### src/rtl/fetch_prefetch_unit_pkg.sv
// ---------------------------------------------------------------------------
// fetch_prefetch_unit_pkg
// Shared types and constants for the instruction fetch / prefetch unit.
//   XLEN           : datapath / address width
//   INST_NOP       : value presented on inst_out when no instruction is valid
//   PC_STEP        : fetch address increment (one 32-bit word)
//   fetch_entry_t  : prefetch queue entry {pc, inst}
//   clog2()        : pointer width for a power-of-two FIFO depth
//   sat_add()      : 32-bit saturating add used by the optional perf counters
// ---------------------------------------------------------------------------
package fetch_prefetch_unit_pkg;

  localparam int XLEN = 32;

  localparam logic [XLEN-1:0] INST_NOP = 32'h0000_0000;
  localparam logic [XLEN-1:0] PC_STEP  = 32'd4;

  typedef struct packed {
    logic [XLEN-1:0] pc;
    logic [XLEN-1:0] inst;
  } fetch_entry_t;

  function automatic int clog2(input int value);
    int r;
    r = 0;
    for (int v = value - 1; v > 0; v = v >> 1) r++;
    return r;
  endfunction

  function automatic logic [31:0] sat_add(input logic [31:0] a, input logic [31:0] b);
    logic [32:0] s;
    s = {1'b0, a} + {1'b0, b};
    return s[32] ? 32'hFFFF_FFFF : s[31:0];
  endfunction

endpackage

### src/rtl/fetch_prefetch_unit_sync_fifo.sv
// ---------------------------------------------------------------------------
// sync_fifo
// Single-clock show-ahead FIFO. The head entry is visible on 'head' whenever
// 'empty' is low; 'pop' consumes it at the clock edge.
// Ports:
//   clk, reset        : clock, asynchronous active-low reset
//   push, push_data   : write an entry (accepted when not full, or when full
//                       and popping in the same cycle)
//   pop               : consume the head entry (ignored when empty)
//   flush             : discard all entries (wins over push/pop)
//   head              : current head entry
//   full, empty, count: occupancy status
// ---------------------------------------------------------------------------
module sync_fifo
  import fetch_prefetch_unit_pkg::*;
#(
  parameter int WIDTH = 32,
  parameter int DEPTH = 4
) (
  input  logic                  clk,
  input  logic                  reset,
  input  logic                  push,
  input  logic [WIDTH-1:0]      push_data,
  input  logic                  pop,
  input  logic                  flush,
  output logic [WIDTH-1:0]      head,
  output logic                  full,
  output logic                  empty,
  output logic [clog2(DEPTH):0] count
);

  localparam int PW = clog2(DEPTH);

  logic [WIDTH-1:0] mem [DEPTH];
  logic [PW-1:0]    wr_ptr;
  logic [PW-1:0]    rd_ptr;
  logic             do_push;
  logic             do_pop;

  assign empty   = (count == '0);
  assign full    = (count == (PW+1)'(DEPTH));
  assign do_pop  = pop && !empty && !flush;
  assign do_push = push && (!full || do_pop) && !flush;
  assign head    = mem[rd_ptr];

  // NOTE: sequential state uses non-blocking assignments so every flop
  // samples the pre-edge values of its neighbours, independent of order.
  always_ff @(posedge clk or negedge reset) begin
    if (!reset) begin
      wr_ptr <= '0;
      rd_ptr <= '0;
      count  <= '0;
    end else if (flush) begin
      wr_ptr <= '0;
      rd_ptr <= '0;
      count  <= '0;
    end else begin
      if (do_push) wr_ptr <= wr_ptr + PW'(1);
      if (do_pop)  rd_ptr <= rd_ptr + PW'(1);
      case ({do_push, do_pop})
        2'b10:   count <= count + (PW+1)'(1);
        2'b01:   count <= count - (PW+1)'(1);
        default: count <= count;
      endcase
    end
  end

  // NOTE: the storage array is deliberately not reset; pointers and count
  // define which entries are meaningful, so the array can map onto RAM.
  always_ff @(posedge clk) begin
    if (do_push) mem[wr_ptr] <= push_data;
  end

endmodule

### src/rtl/fetch_prefetch_unit.sv
// ---------------------------------------------------------------------------
// fetch_prefetch_unit
// Instruction fetch stage feeding the IF/ID register. Owns the PC, issues
// in-order word fetches, buffers returned instructions with their PC in a
// DEPTH-entry show-ahead prefetch queue, and flushes on EX redirects.
// Optional feature macro: FETCH_PERF_CNT_EN (adds saturating perf counters).
// Ports:
//   clk, reset                     : clock, asynchronous active-low reset
//   imem_req_valid/ready/addr      : fetch request channel (valid/ready)
//   imem_rsp_valid/data            : in-order response channel (valid only)
//   redirect_valid, redirect_pc    : taken branch / jump from EX (pulse)
//   stall                          : decode cannot accept this cycle
//   inst_valid, inst_out, inst_pc  : queue head toward IF/ID
//   pc_plus4                       : inst_pc + 4
//   perf_fetched/flushed/stall_cyc : (FETCH_PERF_CNT_EN only) counters
// ---------------------------------------------------------------------------
module fetch_prefetch_unit
  import fetch_prefetch_unit_pkg::*;
#(
  parameter int              DEPTH    = 4,
  parameter logic [XLEN-1:0] RESET_PC = 32'h0000_0000
) (
  input  logic            clk,
  input  logic            reset,
  output logic            imem_req_valid,
  input  logic            imem_req_ready,
  output logic [XLEN-1:0] imem_req_addr,
  input  logic            imem_rsp_valid,
  input  logic [XLEN-1:0] imem_rsp_data,
  input  logic            redirect_valid,
  input  logic [XLEN-1:0] redirect_pc,
  input  logic            stall,
  output logic            inst_valid,
  output logic [XLEN-1:0] inst_out,
  output logic [XLEN-1:0] inst_pc,
  output logic [XLEN-1:0] pc_plus4
`ifdef FETCH_PERF_CNT_EN
  ,
  output logic [31:0]     perf_fetched,
  output logic [31:0]     perf_flushed,
  output logic [31:0]     perf_stall_cyc
`endif
);

  localparam int              CW      = clog2(DEPTH) + 1;
  localparam logic [CW:0]     DEPTH_W = (CW+1)'(DEPTH);

  logic [XLEN-1:0] fetch_pc;
  logic [CW-1:0]   drain;      // responses still owed to pre-redirect requests
  logic [CW-1:0]   q_count;
  logic [CW-1:0]   tag_count;  // equals the number of requests in flight
  logic            q_full, q_empty, tag_full, tag_empty;
  fetch_entry_t    q_head, q_wr;
  logic [XLEN-1:0] tag_head;
  logic [CW:0]     occ_sum;
  logic            req_fire, rsp_fire, q_push, q_pop;

  assign occ_sum  = {1'b0, q_count} + {1'b0, tag_count};

  // Gated by reset so the request is idle while reset is held.
  assign imem_req_valid = reset && !redirect_valid && !tag_full && (occ_sum < DEPTH_W);
  assign imem_req_addr  = fetch_pc;

  assign req_fire = imem_req_valid && imem_req_ready;
  // A response with nothing outstanding is a protocol error and is ignored.
  assign rsp_fire = imem_rsp_valid && !tag_empty;
  assign q_pop    = inst_valid && !stall;
  assign q_push   = rsp_fire && (drain == '0) && !redirect_valid && !q_full;
  assign q_wr     = '{pc: tag_head, inst: imem_rsp_data};

  sync_fifo #(.WIDTH($bits(fetch_entry_t)), .DEPTH(DEPTH)) u_prefetch_q (
    .clk       (clk),
    .reset     (reset),
    .push      (q_push),
    .push_data (q_wr),
    .pop       (q_pop),
    .flush     (redirect_valid),
    .head      (q_head),
    .full      (q_full),
    .empty     (q_empty),
    .count     (q_count)
  );

  // PC tags of in-flight requests. Never flushed: stale tags are popped by
  // their own (dropped) responses while drain counts down.
  sync_fifo #(.WIDTH(XLEN), .DEPTH(DEPTH)) u_tag_q (
    .clk       (clk),
    .reset     (reset),
    .push      (req_fire),
    .push_data (fetch_pc),
    .pop       (rsp_fire),
    .flush     (1'b0),
    .head      (tag_head),
    .full      (tag_full),
    .empty     (tag_empty),
    .count     (tag_count)
  );

  always_ff @(posedge clk or negedge reset) begin
    if (!reset) begin
      fetch_pc <= RESET_PC;
      drain    <= '0;
    end else if (redirect_valid) begin
      // No request issues in a redirect cycle, so in-flight after this edge
      // is the current count less any response arriving now.
      fetch_pc <= {redirect_pc[XLEN-1:2], 2'b00};
      drain    <= tag_count - CW'(rsp_fire);
    end else begin
      if (req_fire)                  fetch_pc <= fetch_pc + PC_STEP;
      if (rsp_fire && drain != '0)   drain    <= drain - CW'(1);
    end
  end

  assign inst_valid = !q_empty;
  assign inst_out   = inst_valid ? q_head.inst : INST_NOP;
  assign inst_pc    = inst_valid ? q_head.pc   : '0;
  assign pc_plus4   = inst_pc + PC_STEP;

`ifdef FETCH_PERF_CNT_EN
  // Discarded by a redirect: queued entries not popped this cycle plus every
  // in-flight request that was not already stale.
  logic [31:0] flushed_now;
  assign flushed_now = 32'(q_count - CW'(q_pop)) + 32'(tag_count - drain);

  always_ff @(posedge clk or negedge reset) begin
    if (!reset) begin
      perf_fetched   <= '0;
      perf_flushed   <= '0;
      perf_stall_cyc <= '0;
    end else begin
      if (req_fire)             perf_fetched   <= sat_add(perf_fetched, 32'd1);
      if (redirect_valid)       perf_flushed   <= sat_add(perf_flushed, flushed_now);
      if (inst_valid && stall)  perf_stall_cyc <= sat_add(perf_stall_cyc, 32'd1);
    end
  end
`endif

endmodule

### config.mk
export PLATFORM = asap7
export DESIGN_NAME = fetch_prefetch_unit
export DESIGN_NICKNAME = d
export VERILOG_FILES = /design/src/rtl/fetch_prefetch_unit_pkg.sv /design/src/rtl/fetch_prefetch_unit_sync_fifo.sv /design/src/rtl/fetch_prefetch_unit.sv
export SDC_FILE = /design/constraint.sdc
export NUM_CORES = 1
export LEC_CHECK = 0
export ABC_AREA = 1
export BUFFER_PORTS_ARGS = -buffer_cell BUFx3_ASAP7_75t_R
export CORE_MARGIN = 1.2
export CORE_UTILIZATION = 28
export CORNER = BC
export DETAILED_ROUTE_END_ITERATION = 6
export PLACE_DENSITY_LB_ADDON = 0.1
export RECOVER_POWER = 100
export SLEW_MARGIN = 20
export SYNTH_ARGS = -nofsm -noshare
export SYNTH_HDL_FRONTEND = slang
export SYNTH_SLANG_ARGS = --single-unit
### constraint.sdc
# times in ps, capacitances in fF
create_clock -name clk -period 298 [get_ports clk]
set_input_delay 44.7 -clock clk [delete_from_list [all_inputs] [get_ports clk]]
set_output_delay 44.7 -clock clk [all_outputs]
set_load 3 [all_outputs]
==> impl_metrics.env, run 1 <==
export IMPL_violations="negative setup slack"
export IMPL_drtAntennaViolNets=0
export IMPL_synth_area_um2=309
export IMPL_yosys_top_cells_area="DFFHQNx1 35%, AO21x1 12%, NOR2x1 10%, NAND2x1 9.4%, DFFASRHQNx1 5.8%"
export IMPL_grt_max_degree=62
export IMPL_final_common_cell="AO21x1"
export IMPL_port_buffer_count=191
export IMPL_dieArea_um2=1270
export IMPL_yosys_warnings=1
export IMPL_fin_setup_tns_ps=-2757
export IMPL_path_class="reg -> out"
export IMPL_top_usage_layer="M2"
export IMPL_grt_pass1_wl_um=11600
export IMPL_cts_buffers=24
export IMPL_drt_wl_total_um=7700
export IMPL_numClockSinks=415
export IMPL_relSlewSlack=0.454
export IMPL_num_antenna_cells=0
export IMPL_post_route_min_period_ps=372
export IMPL_ir_worst_vdd_mv=7.79
export IMPL_fin_hold_ws_ps=10.4
export IMPL_synth_cell_types=40
export IMPL_worst_pin_slew_ps=175
export IMPL_routedWlPerCell_um=2.42
export IMPL_first_global_vias=20300
export IMPL_crit_top_cell="NOR2x1"
export IMPL_ys_ff_latch=415
export IMPL_die_h_um=35.6
export IMPL_cts_tree="built"
export IMPL_syn_instance_count=2413
export IMPL_drt_pass1_iterations=4
export IMPL_drc=0
export IMPL_critPathTopFamily="simple AND/OR/NAND/NOR gates"
export IMPL_crit_arrival_ps=327
export IMPL_grt_use_m2=0.188
export IMPL_max_freq_ghz=2.69
export IMPL_fin_cells=3187
export IMPL_powerDensity_nw_per_um2=32200
export IMPL_viasPerCell=6.86
export IMPL_rows=122
export IMPL_synth_top_cell_area_share=0.348
export IMPL_start_kind="flip-flop"
export IMPL_use_m3=0.135
export IMPL_area_growth_pct=19.6
export IMPL_insertion_delay_ps=75
export IMPL_path_cells="BUFx6f, BUFx12f, BUFx12f, NOR2x1, OAI21x1, AOI21x1, NAND2x1, NOR2x1, NAND2x2, NOR2x2, AND2x2, NOR2x1, BUFx3"
export IMPL_grt_use_total=0.0710
export IMPL_period_share=1.25
export IMPL_finalSetupViolCount=80
export IMPL_layout_nets=2935
export IMPL_hp_class="in -> reg"
export IMPL_ctsHtreeMaxLevel=1
export IMPL_synth_flop_cell="DFFHQNx1"
export IMPL_synth_largest_area_cell="DFFHQNx1"
export IMPL_setup_slack_ps=-73.8
export IMPL_avgSynthCellArea_um2=0.128
export IMPL_post_place_ws_ps=-10.7
export IMPL_synth_seq_area_share=0.405
export IMPL_required_ps=253
export IMPL_fin_worst_skew_ps=9.01
export IMPL_cts_max_path_buffers=3
export IMPL_crit_fanout=7
export IMPL_gp_congestion=0.535
export IMPL_max_stage_delay_ps=43
export IMPL_hold_viol_final=0
export IMPL_cp_buffers_inverters=4
export IMPL_globalRouteOverflowTotal=0
export IMPL_endpoint_kind="primary output"
export IMPL_clockRootBuffer="BUFx8"
export IMPL_slew_viol_final=0
export IMPL_num_vias=21900
export IMPL_dpl_cell_count=2939
export IMPL_p_leak_uw=0.233
export IMPL_maxCapViolations=0
export IMPL_first_iter_violations=219
export IMPL_status="finished with violations"
export IMPL_async_reset_ff_frac=0.113
export IMPL_crit_slowest_cell="DFFASRHQNx1"
export IMPL_cts_clk_slew_worst_paths_ps=16
export IMPL_start_util=0.283
export IMPL_m4_usage=0.0132
export IMPL_io_pins=200
export IMPL_rsz0062_at_grt="true"
export IMPL_layout_common_cells="419 x AO21x1, 368 x DFFHQNx1, 356 x NOR2x1, 324 x NAND2x1, 266 x BUFx3"
export IMPL_drive_gt1_frac=0.306
export IMPL_hpwl_um=5230
export IMPL_core_region_area_um2=1090
export IMPL_die_w_um=35.6
## cell type report
cell class	count	area (um2)
multi-input combinational	1698	166
timing repair buffer	544	51.9
tie	53	2.32
tap	306	8.92
sequential	415	125
inverter	127	5.72
clock buffer	38	9.21
clock inverter	4	0.306
fill	5244	723
timing repair inverter	2	0.233
## power by group
| group | switching, uW | internal (uW) |
|---|---|---|
| clock network | 767 | 862 |
| logic | 3240 | 3170 |
| registers | 535 | 3320 |
| total | 4550 | 7350 |
## routing by layer
metal	part of all wire	wire length, um
M2	0.47	3640
M3	0.45	3460
M4	0.061	468
M5	0.017	133
M6	0	0
M7	0	0
## worst paths after layout
kind	start	to	slack [ps]	depth (start not counted)
min reg2reg	u_tag_q.mem[2][11]	u_tag_q.mem[2][11]	36	1
max	u_prefetch_q.rd_ptr[0]	pc_plus4[25]	-74	13
max reg2reg	u_prefetch_q.count[1]	u_prefetch_q.count[2]	-2	13
max in group asynchronous	reset	imem_req_addr[27]	231	3
min in group asynchronous	reset	imem_req_addr[3]	24	3
min	redirect_valid	u_prefetch_q.count[2]	10	5
## sequential cells by signal, indices dropped and copies added (netlist names)
signal,flops
u_tag_q.count,3
u_prefetch_q.mem,248
u_prefetch_q.rd_ptr,2
u_prefetch_q.count,3
u_prefetch_q.wr_ptr,2
u_tag_q.rd_ptr,2
u_tag_q.mem,120
drain,3
u_tag_q.wr_ptr,2
imem_req_addr,30
## cell families after synthesis
kind of cell	synth area share
other cells	0.000283
xor+xnor	0.0171
compound gates	0.281
simple gates	0.234
fa+ha+maj	0.000425
flops	0.405
buf+inv	0.0621
## per-stage QoR
step / util / total power (uW) / instance area (um2)
final: 0.338 / 11900 / 369
after global routing: 0.338 / 12400 / 369
after CTS: 0.336 / 11800 / 367
after detailed placement: 0.310 / 9810 / 339
after global placement: 0.310 / 9780 / 339
after floorplan: - / 8290 / 311
## what timing repair did
action                                  CTS  global route
cloned                                   10             5
hold buffers                            149             0
hold endpoints to repair                184             0
pin swaps                                50            47
gates resized for setup                  91            47
setup buffers                            23            20
endpoints found under the setup margin   86            92
## cells in the mapped netlist, types with 4 or more instances
library cell / number
AO21x1: 419
DFFHQNx1: 368
NOR2x1: 367
NAND2x1: 333
OA21x2: 173
BUFx2: 144
AOI21x1: 129
INVx1: 123
OAI21x1: 97
DFFASRHQNx1: 47
AND2x2: 38
XOR2x2: 29
AOI22x1: 22
AND3x1: 21
BUFx3: 15
OR4x1: 15
NAND2x2: 7
BUFx4f: 6
NOR2x2: 6
BUFx6f: 5
NAND3x1: 5
OA22x2: 5
AO221x1: 4
AO32x1: 4
XNOR2x2: 4
## worst reg2reg max path: stages, from the launching register on
cell and delay (ps):
DFFASRHQNx1 47, NAND3x1 33, BUFx4f 24, INVx6 8
BUFx6f 14, BUFx12f 14, BUFx12f 21, BUFx3 15
BUFx3 13, OR3x1 36, NAND2x1 24, OAI21x1 12
AND2x2 18, NOR2x1 7
(Power assumes the default switching activity.)
==> inputs of run 2 (changes only) <==
SETUP_SLACK_MARGIN = 40.0   (was not set)
==> impl_metrics.env, run 2 (same netlist as run 1, synthesis figures left out) <==
export IMPL_m3_length_um=3850
export IMPL_grt_pass1_wl_um=12000
export IMPL_gp_congestion=0.532
export IMPL_powerDensity_nw_per_um2=32300
export IMPL_cts_buffers=25
export IMPL_start_kind="flip-flop"
export IMPL_core_region_area_um2=1090
export IMPL_drtAntennaViolNets=0
export IMPL_hpwl_um=5220
export IMPL_drt_wl_total_um=8320
export IMPL_fin_hold_ws_ps=5.84
export IMPL_post_route_min_period_ps=374
export IMPL_p_leak_uw=0.258
export IMPL_insertion_delay_ps=76
export IMPL_num_fill_cells=5286
export IMPL_holdPathStages=5
export IMPL_slew_viol_final=0
export IMPL_hp_class="in -> reg"
export IMPL_numClockSinks=415
export IMPL_start_util=0.283
export IMPL_num_antenna_cells=0
export IMPL_viasPerCell=6.95
export IMPL_grt_max_degree=62
export IMPL_die_w_um=35.6
export IMPL_hold_viol_final=0
export IMPL_port_buffer_count=191
export IMPL_first_global_vias=21000
export IMPL_drt_pass1_iterations=4
export IMPL_reg2reg_to="u_prefetch_q.mem[3][45]"
export IMPL_drc=0
export IMPL_final_area_um2=386
export IMPL_layout_common_cells="419 x AO21x1, 368 x DFFHQNx1, 345 x NOR2x1, 307 x NAND2x1, 260 x BUFx3"
export IMPL_min_to="imem_req_addr[17]"
export IMPL_finalSetupViolCount=96
export IMPL_die_h_um=35.6
export IMPL_final_common_cell="AO21x1"
export IMPL_crit_slowest_cell="DFFASRHQNx1"
export IMPL_clockRootBuffer="BUFx8"
export IMPL_period_share=1.25
export IMPL_area_growth_pct=25.1
export IMPL_dieArea_um2=1270
export IMPL_ir_worst_vdd_mv=8.47
export IMPL_num_vias=22800
export IMPL_m2Wirelength_um=3860
export IMPL_post_place_ws_ps=-8.96
export IMPL_routedWlPerCell_um=2.54
export IMPL_largest_register="u_prefetch_q.mem"
export IMPL_crit_fanout=7
export IMPL_rows=122
export IMPL_cts_clk_slew_worst_paths_ps=15
export IMPL_io_pins=200
export IMPL_first_iter_violations=357
export IMPL_violations="negative setup slack"
export IMPL_regToRegStartpoint="u_prefetch_q.count[0]"
export IMPL_reg2regPathDepth=10
export IMPL_max_freq_ghz=2.68
export IMPL_maxCapViolations=0
export IMPL_required_ps=253
export IMPL_crit_arrival_ps=329
export IMPL_r2r_slack_ps=-4
export IMPL_largest_reg_flops=248
export IMPL_relSlewSlack=0.405
export IMPL_timing_hold_worst_start="redirect_pc[17]"
export IMPL_wl_m4_um=465
export IMPL_rsz0062_at_grt="true"
export IMPL_drive_gt1_frac=0.336
export IMPL_path_class="reg -> out"
export IMPL_path_cells="BUFx6f, BUFx4, NOR2x1, OAI21x1, AOI21x1, NAND2x1, NOR2x1, NAND2x2, NOR2x2, XOR2x2, BUFx6f"
export IMPL_globalRouteOverflowTotal=0
export IMPL_fin_worst_skew_ps=9.27
export IMPL_cts_max_path_buffers=3
export IMPL_status="finished with violations"
export IMPL_max_stage_delay_ps=43
export IMPL_grt_use_total=0.0738
export IMPL_endpoint_kind="primary output"
export IMPL_setup_slack_ps=-75.7
export IMPL_ctsHtreeMaxLevel=1
export IMPL_place_area_um2=341
export IMPL_layout_nets=3023
export IMPL_worst_pin_slew_ps=191
export IMPL_finalCoreUtilization=0.354
export IMPL_cts_tree="built"
## run 2: cell count changes in the layout (fill, tap and decap cells not counted), sizes merged
cell   delta
AND3      +2
NAND2     +1
INV       -1
BUF      +87
OR3       +1
## run 2: critical path, delay by kind of cell, from the launching register on
family | cells | cell delay [ps]
buf+inv | 3 | 58
simple gates | 5 | 89
flops | 1 | 43
xor+xnor | 1 | 31
compound gates | 2 | 29
## run 2: power breakdown
part | switching [uW] | leakage (uW) | internal (uW)
Combinational | 3400 | 0.193 | 3540
Clock | 770 | 0.00931 | 874
Sequential | 549 | 0.0556 | 3320
Total | 4720 | 0.258 | 7740
## run 2: through the flow
stage                     power, uW  std cells  TNS, ps
after floorplan                8320       2464        0
after CTS                     12400       3212    -3659
after detailed placement       9830       2951    -78.6
final                         12500       3277    -3172
after global placement         9800       2951    -58.2
after global routing          12900       3277    -5297
## run 2: final cells by class
cell class | count | area (um2) | area share
Tie cell | 53 | 2.32 | 0.00600
Timing Repair Buffer | 627 | 65.6 | 0.170
Tap cell | 306 | 8.92 | 0.0231
Inverter | 127 | 5.77 | 0.0150
Clock buffer | 42 | 9.52 | 0.0247
Clock inverter | 3 | 0.233 | 0.000604
Sequential cell | 415 | 125 | 0.324
Timing Repair inverter | 2 | 0.262 | 0.000680
Multi-Input combinational cell | 1702 | 168 | 0.436
## run 2: worst max-delay path by stage
stage / start / endpoint / slack [ps] / cells after the start
after floorplan: u_prefetch_q.rd_ptr[0] / pc_plus4[21] / 13 / 10
after global placement: u_prefetch_q.rd_ptr[0] / pc_plus4[29] / -8 / 13
after detailed placement: u_prefetch_q.rd_ptr[0] / pc_plus4[29] / -9 / 13
after CTS: u_prefetch_q.rd_ptr[0] / pc_plus4[24] / -82 / 13
after global routing: u_prefetch_q.rd_ptr[0] / pc_plus4[18] / -92 / 12
final: u_prefetch_q.rd_ptr[0] / pc_plus4[18] / -76 / 11
## run 2: layer usage
layer  share of wire  GRT usage
M4             0.056     0.0117
M5             0.018    0.00890
M6                 0          0
M2              0.46      0.194
M3              0.46      0.144
M7                 0          0
## run 2: repair_timing
item | in CTS | in global routing
setup buffers | 64 | 39
gates cloned | 14 | 23
hold endpoints to repair | 170 | 3
hold buffers | 138 | 3
resized for setup | 216 | 90
pin swaps | 71 | 49
endpoints found under the setup margin | 144 | 290
==> inputs of run 3 (changes only) <==
==> constraint.sdc (replaced) <==
# times in ps, capacitances in fF
create_clock -name clk -period 298 [get_ports clk]
set_input_delay 29.8 -clock clk [delete_from_list [all_inputs] [get_ports clk]]
set_output_delay 29.8 -clock clk [all_outputs]
set_load 3 [all_outputs]
==> impl_metrics.env, run 3 (same netlist as run 1, synthesis figures left out) <==
export IMPL_status="finished with violations"
export IMPL_violations="negative setup slack"
export IMPL_p_leak_uw=0.250
export IMPL_grt_use_total=0.0735
export IMPL_multiInputGateArea_um2=168
export IMPL_finalCoreUtilization=0.353
export IMPL_largest_register="u_prefetch_q.mem"
export IMPL_start_kind="flip-flop"
export IMPL_port_buffer_count=191
export IMPL_required_ps=268
export IMPL_max_stage_delay_ps=43
export IMPL_regToRegStartpoint="u_prefetch_q.count[0]"
export IMPL_layout_nets=3071
export IMPL_viasPerCell=6.84
export IMPL_area_growth_pct=25.0
export IMPL_start_util=0.283
export IMPL_grt_pass1_wl_um=12000
export IMPL_drt_pass1_iterations=4
export IMPL_routedWlPerCell_um=2.43
export IMPL_seq_area_um2=125
export IMPL_fin_worst_skew_ps=9.36
export IMPL_crit_arrival_ps=331
export IMPL_clockRootBuffer="BUFx8"
export IMPL_core_region_area_um2=1090
export IMPL_crit_start="u_prefetch_q.rd_ptr[0]"
export IMPL_period_share=1.21
export IMPL_io_pins=200
export IMPL_final_common_cell="AO21x1"
export IMPL_insertion_delay_ps=78
export IMPL_first_iter_violations=347
export IMPL_ir_worst_vdd_mv=7.56
export IMPL_hp_class="in -> reg"
export IMPL_rows=122
export IMPL_numClockSinks=415
export IMPL_largest_reg_flops=248
export IMPL_crit_slowest_cell="DFFASRHQNx1"
export IMPL_cts_tree="built"
export IMPL_maxCapViolations=0
export IMPL_max_freq_ghz=2.77
export IMPL_rsz0062_at_grt="true"
export IMPL_num_vias=22700
export IMPL_critPathTopFamily="simple AND/OR/NAND/NOR gates"
export IMPL_globalRouteOverflowTotal=0
export IMPL_dieArea_um2=1270
export IMPL_path_cells="BUFx6f, INVx8, BUFx6f, NOR2x1, OAI21x1, AOI21x1, NAND2x1, NOR2x1, NAND2x2, NOR2x2, AND2x4, NOR2x2, BUFx6f"
export IMPL_crit_fanout=8
export IMPL_drive_gt1_frac=0.351
export IMPL_powerDensity_nw_per_um2=31400
export IMPL_endpoint_kind="primary output"
export IMPL_drc=0
export IMPL_cp_buffers_inverters=4
export IMPL_grt_max_degree=62
export IMPL_cts_max_path_buffers=3
export IMPL_finalSetupViolCount=70
export IMPL_reg2regPathDepth=12
export IMPL_crit_path_end="pc_plus4[29]"
export IMPL_worst_pin_slew_ps=169
export IMPL_relSlewSlack=0.471
export IMPL_setup_slack_ps=-63.0
export IMPL_first_global_vias=21000
export IMPL_layout_common_cells="419 x AO21x1, 368 x DFFHQNx1, 333 x NOR2x1, 333 x BUFx2, 309 x NAND2x1"
export IMPL_p_total_uw=12100
export IMPL_num_fill_cells=5308
export IMPL_num_antenna_cells=0
export IMPL_drt_wl_total_um=8070
export IMPL_cts_clk_slew_worst_paths_ps=17
export IMPL_r2r_slack_ps=2
export IMPL_drtAntennaViolNets=0
export IMPL_reg2reg_to="u_tag_q.mem[2][4]"
export IMPL_gp_congestion=0.534
export IMPL_post_route_min_period_ps=361
export IMPL_path_class="reg -> out"
export IMPL_die_w_um=35.6
export IMPL_path_depth=13
export IMPL_cts_buffers=25
export IMPL_crit_top_cell="BUFx6f"
export IMPL_ctsHtreeMaxLevel=1
export IMPL_hold_viol_final=0
export IMPL_slew_viol_final=0
export IMPL_post_place_ws_ps=1.84
export IMPL_hpwl_um=5250
export IMPL_die_h_um=35.6
-- run 3: changes by cell type in the layout (fill, tap and decap cells not counted), moves of 5 or more --
cell,before,now
BUFx6f,103,59
NOR2x2,28,40
BUFx2,215,333
NOR2x1,345,333
BUFx3,260,238
BUFx12f,35,30
-- run 3: worst min-delay path by stage --
stage	startpoint	cells after the start	endpoint	slack, ps
after floorplan	reset	0	drain[0]	13
after global placement	u_tag_q.mem[2][21]	1	u_tag_q.mem[2][21]	35
after detailed placement	u_tag_q.mem[2][24]	1	u_tag_q.mem[2][24]	35
after CTS	imem_rsp_data[18]	5	u_prefetch_q.mem[1][18]	0.01
after global routing	imem_rsp_data[23]	5	u_prefetch_q.mem[3][23]	0.7
final	imem_rsp_data[23]	5	u_prefetch_q.mem[1][23]	5
-- run 3: power by group --
| group | internal, uW | switching (uW) | leakage [uW] |
|---|---|---|---|
| logic | 3270 | 3320 | 0.184 |
| clock network | 883 | 806 | 0.00977 |
| registers | 3320 | 535 | 0.0556 |
| total | 7470 | 4660 | 0.250 |
-- run 3: metal layers --
| layer | track usage | wire length [um] | share of wire |
|---|---|---|---|
| M7 | 0 | 0 | 0 |
| M6 | 0 | 0 | 0 |
| M5 | 0.00934 | 153 | 0.019 |
| M4 | 0.0152 | 498 | 0.062 |
| M3 | 0.139 | 3630 | 0.45 |
| M2 | 0.195 | 3790 | 0.47 |
-- run 3: tightest hold or removal path: stages --
cell and delay [ps]:
BUFx2 11, BUFx2 12, BUFx3 11, BUFx2 15
AO21x1 16
-- run 3: repair_timing --
| item | 4_1_cts | 5_1_grt |
|---|---|---|
| setup buffers | 55 | 36 |
| hold endpoints to repair | 219 | 2 |
| endpoints found under the setup margin | 203 | 286 |
| gates cloned | 15 | 10 |
| hold buffers | 245 | 1 |
| pin swaps | 63 | 56 |
| resized for setup | 132 | 116 |
-- run 3: final cells by class --
cell class | instances | area share
multi-input combinational | 1700 | 0.436
sequential | 415 | 0.324
timing repair buffer | 677 | 0.168
clock buffer | 33 | 0.0235
tap | 306 | 0.0231
inverter | 127 | 0.0150
tie | 53 | 0.00601
clock inverter | 11 | 0.00363
timing repair inverter | 2 | 0.000642
-- run 3: through the flow --
step | cells | setup TNS [ps] | cell area, um2 | hold WS (ps)
global placement | 2918 | 0 | 339 | 35.2
finish | 3324 | -2542 | 386 | 5.45
floorplan | 2464 | 0 | 312 | 12.9
CTS | 3277 | -2122 | 381 | 0.0101
detailed placement | 2918 | 0 | 339 | 35.5
global route | 3324 | -3847 | 386 | 0.696
